[src/rtl/spi_master_arbiter.sv]
// Round-robin arbiter/sequencer sharing one spi_master among NUM_REQ requesters.
// Define SPI_ARB_FIXED_PRIO_EN for fixed (lowest-index-wins) priority instead of round-robin.
module spi_master_arbiter #(
    parameter int unsigned NUM_REQ     = 4,
    parameter int unsigned DATA_LENGTH = 8,
    parameter int unsigned OWN_W       = $clog2(NUM_REQ)
) (
    input  logic                           clk,
    input  logic                           rst_n,
    input  logic [NUM_REQ-1:0]             req_valid,
    input  logic [NUM_REQ*DATA_LENGTH-1:0] req_data,
    output logic [NUM_REQ-1:0]             req_ready,
    output logic [NUM_REQ-1:0]             rsp_valid,
    output logic [DATA_LENGTH-1:0]         rsp_data,
    output logic [OWN_W-1:0]               owner,
    output logic                           arb_busy,
    output logic                           m_start,
    output logic [DATA_LENGTH-1:0]         m_data_in,
    input  logic                           m_busy,
    input  logic                           m_done,
    input  logic [DATA_LENGTH-1:0]         m_data_out
);

    typedef enum logic [1:0] {S_IDLE, S_START, S_WAIT, S_RESP} state_e;

    state_e                 state_q, state_d;
    logic [OWN_W-1:0]       owner_q, owner_d;
    logic [DATA_LENGTH-1:0] tx_q, tx_d;
    logic [DATA_LENGTH-1:0] rx_q, rx_d;
    logic                   grant_vld_c;
    logic [OWN_W-1:0]       winner_c;

`ifdef SPI_ARB_FIXED_PRIO_EN
    // Lowest set index wins; scan downward so the last hit is the lowest.
    always_comb begin
        grant_vld_c = 1'b0;
        winner_c    = '0;
        for (int i = int'(NUM_REQ) - 1; i >= 0; i--) begin
            if (req_valid[i]) begin
                grant_vld_c = 1'b1;
                winner_c    = OWN_W'(i);
            end
        end
    end
`else
    logic [OWN_W-1:0] ptr_q, ptr_d;

    // First valid request at or after ptr, wrapping modulo NUM_REQ.
    always_comb begin
        int unsigned      sum;
        logic [OWN_W-1:0] idx;
        grant_vld_c = 1'b0;
        winner_c    = '0;
        for (int unsigned k = 0; k < NUM_REQ; k++) begin
            sum = 32'(ptr_q) + k;
            if (sum >= NUM_REQ) begin
                sum = sum - NUM_REQ;
            end
            idx = OWN_W'(sum);
            if (!grant_vld_c && req_valid[idx]) begin
                grant_vld_c = 1'b1;
                winner_c    = idx;
            end
        end
    end

    always_comb begin
        ptr_d = ptr_q;
        if (state_q == S_IDLE && grant_vld_c) begin
            ptr_d = (32'(winner_c) + 32'd1 >= NUM_REQ) ? '0 : winner_c + OWN_W'(1);
        end
    end

    always_ff @(posedge clk or negedge rst_n) begin
        if (!rst_n) begin
            ptr_q <= '0;
        end else begin
            ptr_q <= ptr_d;
        end
    end
`endif

    // Next-state and handshake decode; req_ready and m_start follow their inputs in-cycle.
    always_comb begin
        state_d   = state_q;
        owner_d   = owner_q;
        tx_d      = tx_q;
        rx_d      = rx_q;
        req_ready = '0;
        m_start   = 1'b0;
        case (state_q)
            S_IDLE: begin
                if (grant_vld_c) begin
                    req_ready[winner_c] = 1'b1;
                    tx_d    = req_data[32'(winner_c)*DATA_LENGTH +: DATA_LENGTH];
                    owner_d = winner_c;
                    state_d = S_START;
                end
            end
            S_START: begin
                if (!m_busy) begin
                    m_start = 1'b1;
                    state_d = S_WAIT;
                end
            end
            S_WAIT: begin
                if (m_done) begin
                    rx_d    = m_data_out;
                    state_d = S_RESP;
                end
            end
            S_RESP:  state_d = S_IDLE;
            default: state_d = S_IDLE;
        endcase
    end

    always_comb begin
        rsp_valid = '0;
        if (state_q == S_RESP) begin
            rsp_valid[owner_q] = 1'b1;
        end
    end

    always_ff @(posedge clk or negedge rst_n) begin
        if (!rst_n) begin
            state_q <= S_IDLE;
            owner_q <= '0;
            tx_q    <= '0;
            rx_q    <= '0;
        end else begin
            state_q <= state_d;
            owner_q <= owner_d;
            tx_q    <= tx_d;
            rx_q    <= rx_d;
        end
    end

    assign arb_busy  = (state_q != S_IDLE);
    assign owner     = owner_q;
    assign m_data_in = tx_q;
    assign rsp_data  = rx_q;

endmodule
[config.mk]
export PLATFORM = asap7
export DESIGN_NAME = spi_master_arbiter
export DESIGN_NICKNAME = d
export VERILOG_FILES = /design/src/rtl/spi_master_arbiter.sv
export SDC_FILE = /design/constraint.sdc
export NUM_CORES = 1
export LEC_CHECK = 0
export BUFFER_PORTS_ARGS = -buffer_cell BUFx2_ASAP7_75t_R
export CAP_MARGIN = 20
export CORE_ASPECT_RATIO = 0.75
export CORE_MARGIN = 2
export CORE_UTILIZATION = 53
export CORNER = TC
export CTS_CLUSTER_SIZE = 30
export DETAILED_ROUTE_END_ITERATION = 7
export PLACE_DENSITY = 0.9
export REMOVE_ABC_BUFFERS = 1
export SLEW_MARGIN = 0
export SYNTH_ARGS = -nofsm -noshare
export SYNTH_HDL_FRONTEND = slang
export SYNTH_SLANG_ARGS = --single-unit
[constraint.sdc]
# times in ps, capacitances in fF
create_clock -name clk -period 755 [get_ports clk]
set_input_delay 37.75 -clock clk [delete_from_list [all_inputs] [get_ports clk]]
set_output_delay 37.75 -clock clk [all_outputs]
set_load 3 [all_outputs]
==> results_dict.tcl, run 1 <==
set metrics [dict create \
    synthArstFlopShare_pct 100 \
    setup-violations-final 0 \
    grt_use_m2_pct 12.9 \
    root_buffer "BUFx2" \
    status "finished, final reports clean" \
    avgRoutedWirePerCell_um 1.96 \
    num_vias 2025 \
    syn_inst 177 \
    num_rows 20 \
    grt_start_max_net_pins 23 \
    critical_path.cell_chain "NAND3x1 > INVx1 > NAND2x1 > NOR2x1 > BUFx2" \
    startpoint_type "flip-flop" \
    drt_iter0_drc 86 \
    yosysUniqueCellTypes 27 \
    grt_pass1_vias 1745 \
    globalRoute.totalOverflow 0 \
    post_cts_resized 0 \
    n_antenna_cell 0 \
    dieArea_um2 111 \
    wirelength_um 597 \
    slew_viol_final 0 \
    r2r_setup_slack_ps 375 \
    cts_setup_buffers 0 \
    startpoint "state_q[0]" \
    maxCapViolCount 0 \
    cp-end-kind "output port" \
    clockBufferDepth 2 \
    insertion_delay_ps 46 \
    fin_nets 314 \
    via_per_inst 6.66 \
    vdd_drop_max_mv 2.74 \
    leakagePower_nw 19.3 \
    setup_tns_ps 0 \
    hold_ws_ps 6.58 \
    synth_area_um2 22.5 \
    hp-class "in -> reg" \
    fin_crit_ps 453 \
    setup_slack_ps 302 \
    ant_nets 0 \
    syn2layout_area_growth_pct 29.6 \
    post-place-ws_ps 355 \
    crit_fanout 22 \
    tritoncts "built" \
    r2r-end "m_data_in[4]" \
    grt_util_all_layers_pct 6.16 \
    crit_required_ps 717 \
    drcViolationCount 0 \
    dieWidth_um 11.5 \
    fmax_mhz 2210 \
    ys_ff_latch 22 \
    use_m4_pct 3.86 \
    skew_ps 4.29 \
    ys.warnings.count 1 \
    crit_path_end "req_ready[0]" \
    port_buffers 75 \
    start_util_pct 55.9 \
    avgSynthCellArea_um2 0.127 \
    finalHoldViolCount 0 \
    cts.clk_slew.worst_paths_ps 34 \
    htree_levels 1 \
    drive_above_1_share_pct 45.1 \
    layout_commonest_cell "BUFx2" \
    crit_type "reg -> out" \
    cpPeakStageDelay_ps 107 \
    wl_m2_um 209 \
    seq_area_frac_synth_pct 37.1 \
    post-dp-hpwl_um 482 \
    grtUsagem3_pct 10.6 \
    rsz0062_at_grt "no" \
    numCtsBuffers 3 \
    grt_pass1_wl_um 898 \
    die_height_um 9.64 \
    reg2reg_from "state_q[0]" \
    powerDensity_nw_per_um2 8410 \
    critPathSlowestCell "NAND3x1" \
    core_area_um2 40.2 \
    max_slew_margin_pct 39.9 \
    gp_congestion 0.524 \
    fin_util_pct 72.4 \
    reg2reg_depth 4 \
    finalCritPeriodShare_pct 60.0 \
    grt.busiest_layer "M2" \
    cp.arrival_ps 415 \
    dr.pass1.iters 4 \
    clock-sinks 22 \
    wl_m3_um 246 \
    holdBufCountCts 1 \
    tightest_slew_ps 192 \
    mostFrequentLayoutCells "BUFx2, OA211x2, INVx1, DFFASRHQNx1, TIEHIx1" \
    io_pins 76 \
    m4_length_um 88 \
    synth_flop_cell "DFFASRHQNx1" \
]
-- logic make-up (layout without fill, tap and decap cells) --
family                    count (synthesis)  count (layout)  synth area share, %
AOI/OAI and AO/OA                        63              63                 31.0
and+or+nand+nor                          48              48                 20.1
buffers and inverters                    42             108                 11.0
DFF                                      22              22                 37.1
other                                     1              22                0.194
xor gates and xnor gates                  1               1                0.713
-- where the power goes --
part	internal [W]	switching, W	total (W)
logic	0.0000717	0.0000810	0.000153
registers	0.0000607	0.0000184	0.0000790
clock network	0.00000417	0.00000938	0.0000135
total	0.000137	0.000109	0.000245
-- area by class of cell --
class | count | area [um^2]
sequential | 22 | 8.34
inverter | 29 | 1.27
timing repair buffer | 76 | 5.54
fill | 220 | 11.1
clock buffer | 3 | 0.219
tie | 22 | 0.962
tap | 40 | 1.17
multi-input combinational | 112 | 11.6
-- metrics by stage --
stage               instances  area, um^2  total power, W
finish                    304        29.1        0.000245
global route              304        29.1        0.000254
CTS                       304        29.1        0.000246
detailed placement        300        28.9        0.000233
global placement          300        28.9        0.000231
floorplan                 185        22.2        0.000194
-- registers in the layout, summed over array words and instances (netlist names) --
name       flops
owner          2
m_data_in      8
state_q        2
ptr_q          2
rsp_data       8
-- metal layers --
metal  vias to the layer above  part of all wire [%]
M1                         778                     -
M2                        1008                    35
M3                         192                    41
M4                          47                    15
M5                           0                   8.9
M6                           0                     0
M7                           -                     0
-- critical path: cells and delay by family, from the launching register on --
kind                   cells  cell delay (ps)
AND/OR/NAND/NOR            3              179
buffers and inverters      2               93
flip-flops                 1               92
-- cell usage after synthesis (2+ instances only) --
cell type,instances,area share [%]
OA211x2,32,17
INVx1,29,5.6
DFFASRHQNx1,22,37
AO21x1,21,8.2
NAND2x1,12,4.7
OR4x1,12,5.4
NOR2x1,11,4.3
AND3x1,6,2.3
BUFx2,6,1.9
BUFx3,4,1.6
AND2x2,2,0.78
AOI21x1,2,1.0
AOI221x1,2,1.8
BUFx6f,2,1.3
OA21x2,2,0.91
-- worst min-delay path by stage --
stage | cells past startpoint | from | to | slack, ps
after CTS | 2 | m_data_out[0] | rsp_data[0] | 6
after global routing | 2 | m_data_out[3] | rsp_data[3] | 3
after global placement | 1 | rst_n | rsp_data[1] | 55
after floorplan | 0 | rst_n | m_data_in[0] | 17
final | 2 | m_data_out[0] | rsp_data[0] | 7
after detailed placement | 1 | rst_n | rsp_data[2] | 55
Note: power is estimated with default switching activity, not from simulation.
==> run 2: changes to the inputs <==
--- a/config.mk
+++ b/config.mk
@@ -5,15 +5,16 @@
 export SDC_FILE = /design/constraint.sdc
 export NUM_CORES = 1
 export LEC_CHECK = 0
+export ABC_AREA = 1
 export BUFFER_PORTS_ARGS = -buffer_cell BUFx2_ASAP7_75t_R
 export CAP_MARGIN = 20
 export CORE_ASPECT_RATIO = 0.75
 export CORE_MARGIN = 2
-export CORE_UTILIZATION = 53
+export CORE_UTILIZATION = 47
 export CORNER = TC
 export CTS_CLUSTER_SIZE = 30
 export DETAILED_ROUTE_END_ITERATION = 7
-export PLACE_DENSITY = 0.9
+export PLACE_DENSITY = 0.82
 export REMOVE_ABC_BUFFERS = 1
 export SLEW_MARGIN = 0
 export SYNTH_ARGS = -nofsm -noshare
==> constraint.sdc (replaced) <==
# times in ps, capacitances in fF
create_clock -name clk -period 400 [get_ports clk]
set_input_delay 20 -clock clk [delete_from_list [all_inputs] [get_ports clk]]
set_output_delay 20 -clock clk [all_outputs]
set_load 3 [all_outputs]
==> run 2 against run 1 <==
Against the previous run:
- sequential share of layout area fell by 7.1 points
- critical path depth rose by 6
- non-clock buffer count rose by 47
- worst hold slack got worse by 6.3 ps
- routed wire length rose by 16%
- core utilization fell by 1.1 points
- setup slack got worse by 290 ps
==> results_dict.tcl, run 2 <==
set metrics [dict create \
    globalRoute.totalOverflow 0 \
    maxCapViolCount 0 \
    startpoint_type "flip-flop" \
    drt_iter0_drc 21 \
    finalHoldViolCount 0 \
    start_util_pct 50.8 \
    cp-end-kind "output port" \
    root_buffer "BUFx2" \
    dieArea_um2 137 \
    yosysMostFrequentCell "INVx1" \
    multi_input_area_um2 16.5 \
    insertion_delay_ps 50 \
    dr.pass1.iters 2 \
    fmax_mhz 2590 \
    clockBufferDepth 2 \
    io_pins 76 \
    avgSynthCellArea_um2 0.118 \
    nFillCells 284 \
    htree_levels 1 \
    num_rows 23 \
    synth_flop_cell "DFFASRHQNx1" \
    mostFrequentLayoutCells "BUFx2, INVx1, NOR2x1, NAND2x1, OAI21x1" \
    ys_top_cells_by_area "DFFASRHQNx1, NOR2x1, OAI21x1, NAND2x1, AOI21x1" \
    cp.arrival_ps 366 \
    reg2reg_depth 13 \
    max_slew_margin_pct 54.5 \
    slew_viol_final 0 \
    dpl_cell_area_um2 35.1 \
    via_per_inst 5.79 \
    gp_congestion 0.528 \
    ant_nets 0 \
    synthArstFlopShare_pct 100 \
    wirelength_um 695 \
    grt_pass1_wl_mm 1.08 \
    cts.clk_slew.worst_paths_ps 41 \
    fin_crit_ps 386 \
    core_area_um2 54.3 \
    ys_ff_latch 22 \
    r2r-end "m_data_in[7]" \
    min_to "m_data_in[2]" \
    yosysUniqueCellTypes 23 \
    holdPathStages 5 \
    skew_ps 5.93 \
    finalCritPeriodShare_pct 96.5 \
    worst_hold_startpoint "req_data[2]" \
    syn2layout_area_growth_pct 40.6 \
    post-dp-hpwl_um 559 \
    post-place-ws_ps 18.2 \
    reg2reg_from "ptr_q[0]" \
    tritoncts "built" \
    avgRoutedWirePerCell_um 1.67 \
    clock-sinks 22 \
    setup_slack_ps 14.2 \
    crit_type "reg -> out" \
    synth_top_cells_by_count "INVx1, NOR2x1, NAND2x1" \
    crit_required_ps 380 \
    hp-class "in -> reg" \
    numCtsBuffers 3 \
    r2r_setup_slack_ps 16 \
    fin_area_um2 38.8 \
    drive_above_1_share_pct 42.0 \
    tightest_slew_ps 146 \
    die_height_um 10.6 \
    num_vias 2416 \
    grt_util_all_layers_pct 6.02 \
    dieWidth_um 12.8 \
    port_buffers 75 \
    synth_top_area_cell "DFFASRHQNx1" \
    fin_nets 420 \
    setup-violations-final 0 \
    grt_start_max_net_pins 23 \
    ff_latch_area_um2 8.34 \
    drcViolationCount 0 \
    layout_commonest_cell "BUFx2" \
    syn_inst 233 \
    synth_top_area_share_pct 30.2 \
    grt_pass1_vias 2246 \
    status "finished, final reports clean" \
    crit_fanout 8 \
    ys.warnings.count 1 \
    n_antenna_cell 0 \
    synth_area_um2 27.6 \
    seq_area_frac_synth_pct 30.2 \
]
==> run 2: cell count changes in the layout (fill, tap and decap cells not counted), moves of 12 or more <==
cell / change
AOI21x1: +13
BUFx2: +27
BUFx3: +18
NAND2x1: +14
NOR2x1: +24
OA211x2: -32
OAI21x1: +23
OR4x1: -12
==> run 2: layout make-up <==
type / count / share of cell area (%)
clock buffers: 3 / 0.564
flip-flops and latches: 22 / 21.5
repair buffers: 123 / 24.2
inverters: 43 / 5.04
clock inverters: 1 / 0.188
multi-input cells: 157 / 42.6
tie cells: 22 / 2.48
well taps: 46 / 3.46
==> run 2: cells by family (layout without fill, tap and decap cells) <==
logic type / count (synthesis) / count (layout) / synth area share (%)
and+or+nand+nor: 98 / 98 / 33.4
AOI/OAI and AO/OA: 57 / 57 / 24.2
buffers and inverters: 53 / 170 / 10.8
DFF: 22 / 22 / 30.2
xor gates and xnor gates: 2 / 2 / 1.16
other: 1 / 22 / 0.159
==> run 2: per-layer routing <==
metal | global-route usage (%) | wire length (um) | vias up
M7 | 0 | 0 | -
M6 | 0 | 0 | 0
M5 | 1.79 | 31 | 0
M4 | 3.93 | 102 | 37
M3 | 11.2 | 312 | 163
M2 | 12.6 | 248 | 1240
M1 | - | - | 976
==> run 2: stage by stage <==
step / setup TNS (ps) / std cells / utilization [%] / hold WS [ps]
2_1_floorplan: -1231 / 244 / - / -1.16
3_3_place_gp: 0 / 374 / 64.5 / 38.6
3_5_place_dp: 0 / 374 / 64.5 / 38.6
4_1_cts: 0 / 405 / 69.1 / 0.0959
5_1_grt: -0.589 / 417 / 71.3 / -0.911
6_report: 0 / 417 / 71.3 / 0.323
==> run 2: repair_timing <==
item	in CTS	in global routing
pin swaps	0	9
hold endpoints to repair	38	4
setup buffers	3	7
hold buffers	24	5
resized for setup	3	5
setup endpoints to repair	4	2
==> run 2: critical path: stages (launching register included) <==
cell and delay [ps]:
DFFASRHQNx1 67, BUFx6f 26, BUFx3 21, AND2x2 24, NOR2x1 16, NOR2x1 20
NOR2x2 22, NOR2x2 16, OAI21x1 27, AND2x2 30, AND2x2 21, BUFx2 23
==> run 2: worst max-delay path by stage <==
stage	start	to	slack, ps	cells past startpoint
floorplan	ptr_q[0]	ptr_q[1]	-103	9
global placement	ptr_q[0]	ptr_q[1]	24	11
detailed placement	ptr_q[0]	ptr_q[1]	18	11
CTS	ptr_q[0]	req_ready[2]	2	12
global route	ptr_q[0]	req_ready[2]	-0.6	14
finish	ptr_q[0]	req_ready[0]	14	11
Power of run 2 is not shown: default switching activity piles up to over one toggle a cycle in this logic, so the estimate is an artifact.
==> run 3: changes to the inputs <==
==> constraint.sdc (replaced) <==
# times in ps, capacitances in fF
create_clock -name clk -period 328 [get_ports clk]
set_input_delay 16.4 -clock clk [delete_from_list [all_inputs] [get_ports clk]]
set_output_delay 16.4 -clock clk [all_outputs]
set_load 3 [all_outputs]
==> run 3 against run 2 <==
Against the previous run:
- the run now ends with negative hold slack, negative setup slack unresolved
- global-route usage up 0.89 points
- setup slack worse by 72 ps
- design area up 12%
- clock skew down 1.4 ps
- register-to-register slack worse by 46 ps
- sequential share of layout area down 2.3 points
- critical endpoint is now req_ready[2]
==> results_dict.tcl, run 3 (synthesized netlist as in run 2, its figures left out) <==
set metrics [dict create \
    status "complete, but fails checks" \
    violations "negative hold slack, negative setup slack" \
    grt_pass1_wl_mm 1.24 \
    hold_ws_ps -2.10 \
    layout_commonest_cell "BUFx2" \
    htree_levels 1 \
    port_buffers 75 \
    skew_ps 4.52 \
    holdPathStages 5 \
    via_per_inst 5.96 \
    max_slew_margin_pct 53.4 \
    dr.pass1.iters 3 \
    die_height_um 10.6 \
    critPathSlowestCell "DFFASRHQNx1" \
    n_antenna_cell 0 \
    path_buf_inv 6 \
    rsz0062_at_grt "yes" \
    grt_util_all_layers_pct 6.91 \
    cp-end-kind "output port" \
    fmax_mhz 2590 \
    clock-sinks 22 \
    clockBufferDepth 2 \
    crit_required_ps 312 \
    cpPeakStageDelay_ps 73 \
    num_vias 2710 \
    finalHoldViolCount 4 \
    wl_m3_um 403 \
    dp.cells 391 \
    fin_nets 458 \
    numCtsBuffers 3 \
    m4_length_um 121 \
    drive_above_1_share_pct 49.4 \
    crit_fanout 5 \
    crit_type "reg -> out" \
    root_buffer "BUFx2" \
    avgRoutedWirePerCell_um 1.83 \
    setup-violations-final 13 \
    tritoncts "built" \
    drcViolationCount 0 \
    ant_nets 0 \
    post-dp-hpwl_um 588 \
    startpoint_type "flip-flop" \
    start_util_pct 50.8 \
    critical_path.top_delay_family "buffers and inverters" \
    cp.depth 14 \
    core_area_um2 54.3 \
    syn2layout_area_growth_pct 57.5 \
    gp_congestion 0.535 \
    fin_crit_ps 386 \
    cts.clk_slew.worst_paths_ps 42 \
    grt_start_max_net_pins 23 \
    instances_no_fill 455 \
    slew_viol_final 0 \
    wirelength_um 833 \
    dieArea_um2 137 \
    critical_path.cell_chain "BUFx6f > BUFx3 > NAND2x2 > INVx2 > NOR2x1 > NAND2x1 > BUFx3 > NAND2x1 > OAI21x1 > AOI21x1 > INVx2 > NAND2x1 > NOR2x1 > BUFx3" \
    tightest_slew_ps 149 \
    finalCritPeriodShare_pct 118 \
    drt_iter0_drc 37 \
    num_rows 23 \
    hp-class "in -> reg" \
    globalRoute.totalOverflow 0 \
    reg2reg_depth 14 \
    io_pins 76 \
    wl_m2_um 277 \
    cp.arrival_ps 369 \
    dieWidth_um 12.8 \
    setup_slack_ps -57.7 \
    grt_pass1_vias 2542 \
    insertion_delay_ps 50 \
    mostFrequentLayoutCells "BUFx2, INVx1, BUFx3, NOR2x1" \
    maxCapViolCount 0 \
]
==> run 3: per-stage QoR <==
| stage | setup WS (ps) | util (%) | TNS (ps) | instance area [um^2] |
|---|---|---|---|---|
| floorplan | -175 | - | -2441 | 27.5 |
| global placement | -8.34 | 68.0 | -61.6 | 36.9 |
| detailed placement | -14.2 | 68.0 | -127 | 36.9 |
| CTS | -49.8 | 77.5 | -367 | 42.1 |
| global route | -72.1 | 79.9 | -625 | 43.4 |
| finish | -57.7 | 79.9 | -455 | 43.4 |
==> run 3: worst paths after layout <==
kind / start / to / slack [ps]
worst max register to register: ptr_q[0] / m_data_in[4] / -29
worst min register to register: owner[1] / owner[1] / 62
worst max-delay path: ptr_q[0] / req_ready[2] / -58
worst min-delay path: req_data[9] / m_data_in[1] / -2
min in group asynchronous: rst_n / m_data_in[3] / 1
max in group asynchronous: rst_n / state_q[0] / 297
==> run 3: worst reg2reg max path, stage delays in order (launching register included) <==
cell         delay (ps)
DFFASRHQNx1          73
BUFx6f               28
BUFx6f               21
NOR2x2               15
NOR2x2               17
BUFx3                22
NAND2x1              11
NAND2x1              12
OAI21x1              20
OAI21x1              23
BUFx3                31
BUFx3                26
NOR2x1               13
AOI211x1             13
OAI21x1              16
==> run 3: layer usage <==
| metal | GRT usage (%) | part of all wire (%) |
|---|---|---|
| M2 | 14.4 | 33 |
| M3 | 13.8 | 48 |
| M4 | 3.96 | 15 |
| M5 | 1.30 | 3.7 |
| M6 | 0 | 0 |
| M7 | 0 | 0 |
==> run 3: what timing repair did <==
item,CTS,global route
endpoints found under the setup margin,14,13
hold endpoints to repair,38,0
gates cloned,4,0
pin swaps,9,27
hold buffers,41,0
gates resized for setup,17,20
setup buffers,11,6
==> run 3: cell type report <==
type                    instances  area, um^2
multi-input cells             157        17.2
repair buffers                161        13.3
fillers                       232        10.9
flip-flops and latches         22        8.34
inverters                      43        2.01
well taps                      46        1.34
tie cells                      22       0.962
clock buffers                   3       0.219
clock inverters                 1      0.0729
Power of run 3 is left out for the same reason.
